--- config.mk ---
export PLATFORM = ihp-sg13g2
export DESIGN_NAME = stream_demux1to2
export DESIGN_NICKNAME = d
export VERILOG_FILES = /design/src/rtl/demux_pkg.sv /design/src/rtl/demux_out_slot.sv /design/src/rtl/stream_demux1to2.sv
export SDC_FILE = /design/constraint.sdc
export NUM_CORES = 1
export LEC_CHECK = 0
export ABC_CLOCK_PERIOD_IN_PS = 1050
export BUFFER_PORTS_ARGS = -buffer_cell sg13g2_buf_4
export CAP_MARGIN = 20
export CORE_UTILIZATION = 45
export CTS_BUF_LIST = sg13g2_buf_4
export DETAILED_ROUTE_END_ITERATION = 8
export MAX_ROUTING_LAYER = Metal4
export PLACE_DENSITY = 0.74
export SLEW_MARGIN = 25
export SYNTH_ARGS = -nofsm -noshare
export SYNTH_HDL_FRONTEND = slang
export SYNTH_SLANG_ARGS = --single-unit
--- constraint.sdc ---
create_clock -name clk -period 1.05 [get_ports clk]
set_input_delay 0.21 -clock clk [delete_from_list [all_inputs] [get_ports clk]]
set_output_delay 0.21 -clock clk [all_outputs]
set_load 0.02 [all_outputs]
--- src/rtl/demux_pkg.sv ---
// demux_pkg: shared route encodings and packet-lock state for the 1:2 stream demux
package demux_pkg;
  localparam logic SEL_OUT1 = 1'b0;
  localparam logic SEL_OUT2 = 1'b1;
  typedef enum logic {LOCK_IDLE, LOCK_HELD} lock_state_e;
endpackage

--- src/rtl/demux_out_slot.sv ---
// demux_out_slot: one-entry output register slice with drain handling and a wrapping delivered-beat counter
module demux_out_slot #(
  parameter int WIDTH = 8,
  parameter int CNT_W = 8
) (
  input  logic             clk,
  input  logic             rst,
  input  logic             load,
  input  logic [WIDTH-1:0] ld_data,
  input  logic             ld_last,
  output logic             writable,
  output logic [WIDTH-1:0] data,
  output logic             last,
  output logic             valid,
  input  logic             ready,
  output logic [CNT_W-1:0] count
);
  logic drain;
  assign drain = valid && ready;
  assign writable = !valid || ready;
  always_ff @(posedge clk or posedge rst)
    if (rst) begin
      data  <= '0;
      last  <= 1'b0;
      valid <= 1'b0;
      count <= '0;
    end else begin
      if (load) begin
        data  <= ld_data;
        last  <= ld_last;
        valid <= 1'b1;
      end else if (drain) valid <= 1'b0;
      if (drain) count <= count + 1'b1;
    end
endmodule

--- src/rtl/stream_demux1to2.sv ---
// stream_demux1to2: registered 1:2 valid/ready demux, one slot per output, 1-cycle latency
// DEMUX_PKT_LOCK_EN keeps every beat of a packet on the output chosen by its first beat
module stream_demux1to2
  import demux_pkg::*;
#(
  parameter int WIDTH = 8,
  parameter int CNT_W = 8
) (
  input  logic             clk,
  input  logic             rst,
  input  logic [WIDTH-1:0] in_data,
  input  logic             in_select,
  input  logic             in_last,
  input  logic             in_valid,
  output logic             in_ready,
  output logic [WIDTH-1:0] out1_data,
  output logic             out1_last,
  output logic             out1_valid,
  input  logic             out1_ready,
  output logic [CNT_W-1:0] out1_count,
  output logic [WIDTH-1:0] out2_data,
  output logic             out2_last,
  output logic             out2_valid,
  input  logic             out2_ready,
  output logic [CNT_W-1:0] out2_count
);
  logic sel_eff, acc, wr1, wr2;
`ifdef DEMUX_PKT_LOCK_EN
  lock_state_e state, state_nx;
  logic lock_sel, lock_sel_nx;
  always_ff @(posedge clk or posedge rst)
    if (rst) begin
      state    <= LOCK_IDLE;
      lock_sel <= SEL_OUT1;
    end else begin
      state    <= state_nx;
      lock_sel <= lock_sel_nx;
    end
  assign sel_eff = (state == LOCK_HELD) ? lock_sel : in_select;
  always_comb begin
    state_nx    = state;
    lock_sel_nx = lock_sel;
    if (acc && state == LOCK_IDLE && !in_last) begin
      state_nx    = LOCK_HELD;
      lock_sel_nx = in_select;
    end
    if (acc && state == LOCK_HELD && in_last) state_nx = LOCK_IDLE;
  end
`else
  assign sel_eff = in_select;
`endif
  assign in_ready = (sel_eff == SEL_OUT2) ? wr2 : wr1;
  assign acc = in_valid && in_ready;
  demux_out_slot #(.WIDTH(WIDTH), .CNT_W(CNT_W)) u_slot1 (
    .clk(clk), .rst(rst), .load(acc && sel_eff == SEL_OUT1), .ld_data(in_data), .ld_last(in_last),
    .writable(wr1), .data(out1_data), .last(out1_last), .valid(out1_valid), .ready(out1_ready),
    .count(out1_count)
  );
  demux_out_slot #(.WIDTH(WIDTH), .CNT_W(CNT_W)) u_slot2 (
    .clk(clk), .rst(rst), .load(acc && sel_eff == SEL_OUT2), .ld_data(in_data), .ld_last(in_last),
    .writable(wr2), .data(out2_data), .last(out2_last), .valid(out2_valid), .ready(out2_ready),
    .count(out2_count)
  );
endmodule

==> metrics, run 1 <==
Post-Syn Area per Cell 25.45 um^2; number of port buffers 51; final slew viol count 0; Final Cell Area 3612 um^2; P_leak 0.1483 uW; gpl congestion 0.6872; die area 12480 um^2; DR vias/cell 5.403; initial antenna violation count 0; min Tclk post-route 978.2 ps; post-layout util 65.91%; post-synthesis compound-gate area fraction 0%; count leader, synth dfrbpq_1; measured slew at the worst slew-check pin 227.6 ps; Placed Area 3435 um^2; Worst Skew 2.550 ps; Setup crit end kind output port; clock insertion delay at the later pin of the skew report 220 ps; reg2reg end u_slot2.data[2]; Max rail drop VDD 16330 uV; Max-slew headroom 90.92%; Longest Clk Path Bufs 2; xor and xnor area share after synthesis 8.773%; r2r worst-path depth 5; DRC 0; clk root buf buf_4; post-DR wirelength/cell 25.40 um; n_diodes 0; critical path data arrival time 770 ps; hold depth 3; min-delay src out1_ready; mux cell area share after synthesis 13.02%; Max Clk Rate 1.022 GHz; min-delay worst type primary input to register; syn_nets 119; Final setup violation count 0; Tapcells 0; max-fanout violation count 0; Yosys top cell area share 66.62%; kind of critical path register to output port; hold endpoint u_slot1.count[0]; nets@finish 189; Detailed Place HPWL 3537 um; Worst-path clk slew 40 ps; Post-CTS Hold Fix Bufs 0; via count 951; CP Max Fanout 2; synth unique cells 17; remaining global-route overflow 0; Cell Area, Synth 2647 um^2; DIE WIDTH 111.7 um; clk sinks 36; Antenna Violating Nets Remaining 0; Final Hold Fails 0; ys flop type dfrbpq_1; number of global-route vias before repair 1048; row count 19; wire length on Metal3 2185 um; first-pass GRT wire length 7027 um; status finished clean; simple-gate share of the synthesized area 9.733%; routed length on Metal2 2232 um; largest net degree at the start of global routing 9; Initial Util 48.30%; Pwr Density 1089 nW/um^2; setup slack, reg-to-reg 70 ps; Startpoint Class register; dpl cells 160; most frequent cells after synthesis dfrbpq_1 (36), mux2_1 (19), xnor2_1 (13); H-Tree Depth 3; P&R area growth vs syn 36.46%; Req. time, crit path 840 ps; Synth Instances 104; area leader, netlist dfrbpq_1; Die H 111.7 um; Yosys warnings 1; final wirelength 4471 um; fin crit share 93.16%; Pre-antenna DRT Iters 5; share of layout cells above drive strength 1 37.50%; ranking of synthesized cells by area dfrbpq_1 (67%), mux2_1 (13%), xnor2_1 (7.1%); worst hold slack 176.0 ps; MaxCap Viol Count 0; Metal4 wire length 52 um; DR iter-0 viols 56; core area 5481 um^2; GRT Total Usage 7.559%; fin cells 176; Synth Register Bits 36; io pins 52; CTS tree done; FF-to-FF Start u_slot2.valid; sequential element share of the synthesized area 66.62%; largest family of logic cells by synthesized area multiplexers; CTS Buf Count 9
area by class of cell:
type	count	area, um^2
multi-input combinational	63	834.6
clock inverter	4	21.77
timing repair buffer	62	847.3
inverter	2	10.89
clock buffer	9	130.6
fill	253	1869
sequential	36	1767
worst max-delay path by stage:
stage | depth (start not counted) | to | slack [ps] | from
2_1_floorplan | 1 | u_slot1.count[0] | 7 | rst
3_3_place_gp | 5 | u_slot2.data[4] | 60 | out2_ready
3_5_place_dp | 5 | u_slot2.data[5] | 30 | out2_ready
4_1_cts | 4 | in_ready | 20 | u_slot1.valid
5_1_grt | 4 | in_ready | -0.4 | u_slot1.valid
6_report | 4 | in_ready | 70 | u_slot1.valid
report_power, final:
| part | total, uW | switching (uW) | internal (uW) |
|---|---|---|---|
| registers | 2450 | 189 | 2260 |
| logic | 853 | 372 | 481 |
| clock network | 629 | 305 | 325 |
placed cells by master, fill, tap and decap left out, types with 2 or more instances in the layout:
| cell | Yosys | routed |
|---|---|---|
| and4_1 | 2 | 2 |
| inv_1 | 2 | 6 |
| nand3_1 | 6 | 6 |
| nand2b_1 | 2 | 2 |
| nand4_1 | 3 | 3 |
| dfrbpq_2 | 0 | 2 |
| nor3_1 | 2 | 2 |
| xnor2_1 | 13 | 13 |
| buf_4 | 2 | 61 |
| dfrbpq_1 | 36 | 34 |
| xor2_1 | 3 | 3 |
| and2_1 | 2 | 2 |
| mux2_1 | 19 | 19 |
| buf_1 | 0 | 7 |
| buf_2 | 1 | 2 |
| nand2_1 | 8 | 8 |
routing by layer:
metal   vias up  track usage, %  part of all wire, %
Metal3        7           9.342                   49
Metal5        -               -                    0
Metal1      525               -                    -
Metal2      419           12.76                   50
Metal4        0               0                  1.2
kinds of logic after synthesis:
| family | count (synthesis) |
|---|---|
| XOR/XNOR | 16 |
| buffers and inverters | 5 |
| flip-flops | 36 |
| multiplexers | 19 |
| AND/OR/NAND/NOR | 28 |
stage by stage:
stage | total power (uW) | setup slack (ps) | TNS, ps
5_1_grt | 4097 | -0.3874 | -0.3874
2_1_floorplan | 2822 | 6.881 | 0
6_report | 3933 | 71.83 | 0
4_1_cts | 3966 | 17.84 | 0
3_3_place_gp | 3309 | 57.72 | 0
3_5_place_dp | 3332 | 31.32 | 0
what timing repair did:
| action | in CTS | in global routing |
|---|---|---|
| pin swaps | 0 | 0 |
| setup buffers | 0 | 3 |
| resized for setup | 1 | 1 |
| setup endpoints to repair | 1 | 1 |
critical path: stages, from the launching register on:
cell and delay, ps:
dfrbpq_2 190, nand2b_1 70, buf_1 90, mux2_1 120, buf_4 90
sequential cells by signal, summed over array words and instances (netlist names):
signal,flops
u_slot1.count,8
u_slot2.last,1
u_slot1.valid,1
u_slot1.last,1
u_slot1.data,8
u_slot2.count,8
u_slot2.data,8
u_slot2.valid,1
Power figures use the tool's default switching activity.
==> run 2, diff against run 1 <==
Settings changed: CORE_UTILIZATION 45 to 40, PLACE_DENSITY 0.74 to 0.67.
==> metrics, run 2 (same netlist as run 1, synthesis figures left out) <==
status finished clean; kind of critical path register to output port; Req. time, crit path 840 ps (about the same); n_diodes 0 (unchanged); measured slew at the worst slew-check pin 231.1 ps (+3.428 ps); Top Layer Used Metal3; worst path bufs/invs 1 (-1); GRT Total Usage 7.023% (-0.54 points); critical path data arrival time 760 ps (about the same); Final setup violation count 0 (unchanged); min Tclk post-route 974.0 ps (-4.186 ps); Pwr Density 1081 nW/um^2 (-0.74%); number of global-route vias before repair 1125 (+7.3%); remaining global-route overflow 0 (unchanged); Antenna Violating Nets Remaining 0 (unchanged); most frequent cells in the layout buf_4 (62), dfrbpq_1 (34), mux2_1 (19); # fillers 338 (+34%); footprint of the multi-input gates 840.1 um^2 (+0.65%); max-fanout violation count 0 (unchanged); core area 6401 um^2 (+17%); CP max stage delay 220 ps (+30 ps); die area 13540 um^2 (+8.5%); RSZ-0062 raised after global routing no; Detailed Place HPWL 3607 um (+2.0%); P&R area growth vs syn 37.63%; post-layout util 56.92% (-9.0 points); io pins 52 (unchanged); Startpoint Class register; final slew viol count 0 (unchanged); Worst-path clk slew 40 ps (about the same); post-DR wirelength/cell 26.15 um (+2.9%); Tapcells 0 (unchanged); final wirelength 4550 um (+1.8%); Worst Skew 3.994 ps (+1.444 ps); row count 21 (+2); clk sinks 36 (unchanged); delay-heaviest family, CP flip-flops; nets@finish 187 (-1.1%); Initial Util 41.35% (-6.9 points); Metal4 wire length 0 um (-100%); first-pass GRT wire length 7214 um (+2.7%); fin cells 174 (-1.1%); largest net degree at the start of global routing 9 (unchanged); initial antenna violation count 0 (unchanged); DIE WIDTH 116.4 um (+4.2%); setup TNS 0 ps (unchanged); worst path cell trace nand2b_1 > mux2_1 > buf_4; commonest non-fill, non-tap cell in the layout buf_4; dpl ws 60.32 ps (+29.00 ps); flip-flop and latch area 1767 um^2 (unchanged); Final Hold Fails 0 (unchanged); setup ws final 76.01 ps (+4.186 ps); share of layout cells above drive strength 1 40.23% (+2.7 points); DR iter-0 viols 25 (-55%); wire length on Metal3 2213 um (+1.3%); worst hold slack 175.9 ps (-0.1100 ps); min-delay worst type primary input to register; CTS tree done; dpl cells 161 (+0.63%); gpl congestion 0.6497 (-5.5%); Die H 116.4 um (+4.2%); via count 939 (-1.3%); DRC 0 (unchanged); Max Clk Rate 1.027 GHz (+0.43%); clk root buf buf_4; Max-slew headroom 90.78% (-0.14 points); routed length on Metal2 2337 um (+4.7%); clock insertion delay at the later pin of the skew report 220 ps (about the same); Max rail drop VDD 4657 uV (-71%); Longest Clk Path Bufs 2 (unchanged); CTS Buf Count 9 (unchanged); MaxCap Viol Count 0 (unchanged); fin crit share 92.76% (-0.40 points); Critical-path top delay cell dfrbpq_2; H-Tree Depth 3 (unchanged); CP Max Fanout 6 (+4); Setup crit end kind output port; Pre-antenna DRT Iters 4 (-1); DR vias/cell 5.397 (-0.13%); number of port buffers 51 (unchanged); P_leak 0.2014 uW (+36%)
run 2: cell count changes in the layout (fill, tap and decap cells not counted), sizes merged:
cell	change
buf	-2
run 2: routing by layer:
layer	global-route usage, %	up-vias
Metal2	12.23	412
Metal1	-	527
Metal4	0	0
Metal5	-	-
Metal3	8.375	0
run 2: metrics by stage:
stage / area (um^2) / total power, uW
finish: 3643 / 3937
global placement: 3482 / 3318
floorplan: 2647 / 2822
CTS: 3634 / 3978
detailed placement: 3482 / 3339
global route: 3643 / 4114
run 2: path summary, 6_finish.rpt:
path                       depth (start not counted)             start                to  slack (ps)
max                                                3     u_slot2.valid          in_ready          80
min                                                3         in_select     u_slot2.valid         180
max reg2reg                                        3  u_slot2.count[0]  u_slot2.count[6]         140
min reg2reg                                        1  u_slot2.count[7]  u_slot2.count[7]         280
max in group asynchronous                          4               rst  u_slot2.count[5]         420
min in group asynchronous                          2               rst  u_slot1.count[6]         320
run 2: what timing repair did:
item | CTS | global route
endpoints found under the setup margin | 0 | 1
setup buffers | 0 | 0
gates resized for setup | 0 | 3
hold buffers | 0 | 0
run 2: layout make-up:
class                           count  share of cell area (%)
Multi-Input combinational cell     63                   23.06
Clock buffer                        9                   3.586
Sequential cell                    36                   48.51
Clock inverter                      4                  0.5976
Inverter                            2                  0.2988
Timing Repair Buffer               60                   23.95
run 2: worst min-delay path, stage by stage:
cell and delay (ps):
buf_4 60, nand2_1 40, nand2_1 50
run 2: power by group:
part	internal, uW	switching (uW)
clock	325	307
combinational	486	360
sequential	2260	197
total	3070	864
==> run 3, diff against run 2 <==
Settings changed: RECOVER_POWER from default to 50.
==> metrics, run 3 (same netlist as run 1, synthesis figures left out) <==
DIE WIDTH 116.4 um (unchanged); commonest non-fill, non-tap cell in the layout buf_4; CTS tree done; DR iter-0 viols 30 (+20%); Max rail drop VDD 5983 uV (+28%); number of port buffers 51 (unchanged); Pre-antenna DRT Iters 4 (unchanged); DRC 0 (unchanged); Max Clk Rate 1.026 GHz (about the same); # fillers 351 (+3.8%); Worst Skew 4.071 ps (+0.07637 ps); hold endpoint u_slot2.valid; initial antenna violation count 0 (unchanged); Max-slew headroom 90.79% (about the same); status finished clean; hold depth 3 (unchanged); Worst-path clk slew 40 ps (about the same); Post-CTS Hold Fix Bufs 0 (unchanged); critical path data arrival time 760 ps (about the same); Die H 116.4 um (unchanged); Resized Gates After CTS 0 (unchanged); remaining global-route overflow 0 (unchanged); kind of critical path register to output port; clk sinks 36 (unchanged); Longest Clk Path Bufs 2 (unchanged); worst path cell trace nand2b_1 > mux2_1 > buf_4; share of layout cells above drive strength 1 31.03% (-9.2 points); RSZ-0062 raised after global routing no; setup TNS 0 ps (unchanged); min Tclk post-route 974.7 ps (+0.6649 ps); post-DR wirelength/cell 26.36 um (+0.81%); clk root buf buf_4; Startpoint Class register; fin cells 174 (unchanged); Detailed Place HPWL 3607 um (unchanged); core area 6401 um^2 (unchanged); first-pass GRT wire length 7214 um (unchanged); MaxCap Viol Count 0 (unchanged); r2r worst-path depth 3 (unchanged); die area 13540 um^2 (unchanged); flip-flop and latch area 1767 um^2 (unchanged); row count 21 (unchanged); Setup crit end kind output port; FF-to-FF Start u_slot2.count[0]; Pwr Density 1104 nW/um^2 (+2.2%); P_leak 0.2041 uW (+1.4%); CTS Buf Count 9 (unchanged); Metal4 wire length 0 um (unchanged); Final Hold Fails 0 (unchanged); dpl cells 161 (unchanged); final slew viol count 0 (unchanged); wire length on Metal3 2238 um (+1.1%); io pins 52 (unchanged); Critical-path top delay cell dfrbpq_2; Tapcells 0 (unchanged); postcts setup bufs 0 (unchanged); max-fanout violation count 0 (unchanged); clock insertion delay at the later pin of the skew report 220 ps (about the same); CP Max Fanout 6 (unchanged); routed length on Metal2 2349 um (+0.51%); DR vias/cell 5.385 (-0.21%); Final setup violation count 0 (unchanged); min-delay worst type primary input to register; via count 937 (-0.21%); Antenna Violating Nets Remaining 0 (unchanged); delay-heaviest family, CP flip-flops; nets@finish 187 (unchanged); most frequent cells in the layout buf_4 (51), dfrbpq_1 (34), mux2_1 (19); measured slew at the worst slew-check pin 230.9 ps (-0.1276 ps); fin crit share 92.82% (about the same); P&R area growth vs syn 32.90%; largest net degree at the start of global routing 9 (unchanged); GRT Total Usage 7.023% (unchanged); CP max stage delay 220 ps (about the same); min-delay src in_select; Initial Util 41.35% (unchanged); H-Tree Depth 3 (unchanged); setup slack, reg-to-reg 140 ps (about the same); footprint of the multi-input gates 840.1 um^2 (unchanged); final wirelength 4587 um (+0.81%); gpl congestion 0.6497 (unchanged); Req. time, crit path 840 ps (about the same); number of global-route vias before repair 1125 (unchanged); n_diodes 0 (unchanged); worst path bufs/invs 1 (unchanged); reg2reg end u_slot2.count[6]
## run 3: cell types whose count changed in the layout (fill, tap and decap cells not counted), sizes merged
| cell | previous run | this run |
|---|---|---|
| dlygate4sd2 | 0 | 1 |
| buf | 69 | 68 |
## run 3: power by group
group          switching (uW)  internal, uW  total (uW)
registers                 193          2260        2450
logic                     359           438         797
clock network             308           325         632
total                     859          3020        3880
## run 3: stage by stage
stage	hold slack (ps)	util [%]	total power (uW)	worst slack [ps]	instance area, um^2
2_1_floorplan	315.9	-	2822	6.881	2647
3_3_place_gp	272.0	54.39	3318	88.95	3482
3_5_place_dp	279.3	54.39	3339	60.32	3482
4_1_cts	170.9	56.77	3978	3.352	3634
5_1_grt	152.7	54.96	4063	14.30	3518
6_report	174.5	54.96	3884	75.35	3518
## run 3: area by class of cell
cell class | instances | area share (%)
Sequential cell | 36 | 50.23
Clock inverter | 4 | 0.6189
Timing Repair Buffer | 60 | 21.25
Clock buffer | 9 | 3.713
Inverter | 2 | 0.3094
Multi-Input combinational cell | 63 | 23.88
## run 3: layer usage
metal | up-vias | GRT usage (%) | share of wire, %
Metal1 | 525 | - | -
Metal2 | 412 | 12.23 | 51
Metal3 | 0 | 8.375 | 49
Metal4 | 0 | 0 | 0
Metal5 | - | - | 0
## run 3: how the worst max path moves through the flow
stage	cells past startpoint	from	slack [ps]	to
2_1_floorplan	1	rst	7	u_slot1.count[0]
3_3_place_gp	5	out2_ready	90	u_slot2.data[4]
3_5_place_dp	5	out2_ready	60	u_slot2.data[5]
4_1_cts	3	u_slot1.valid	3	in_ready
5_1_grt	3	u_slot2.valid	10	in_ready
6_report	3	u_slot2.valid	80	in_ready
## run 3: tightest hold or removal path, cell delays in order
cell     delay, ps
buf_4           60
nand2_1         40
nand2_1         50
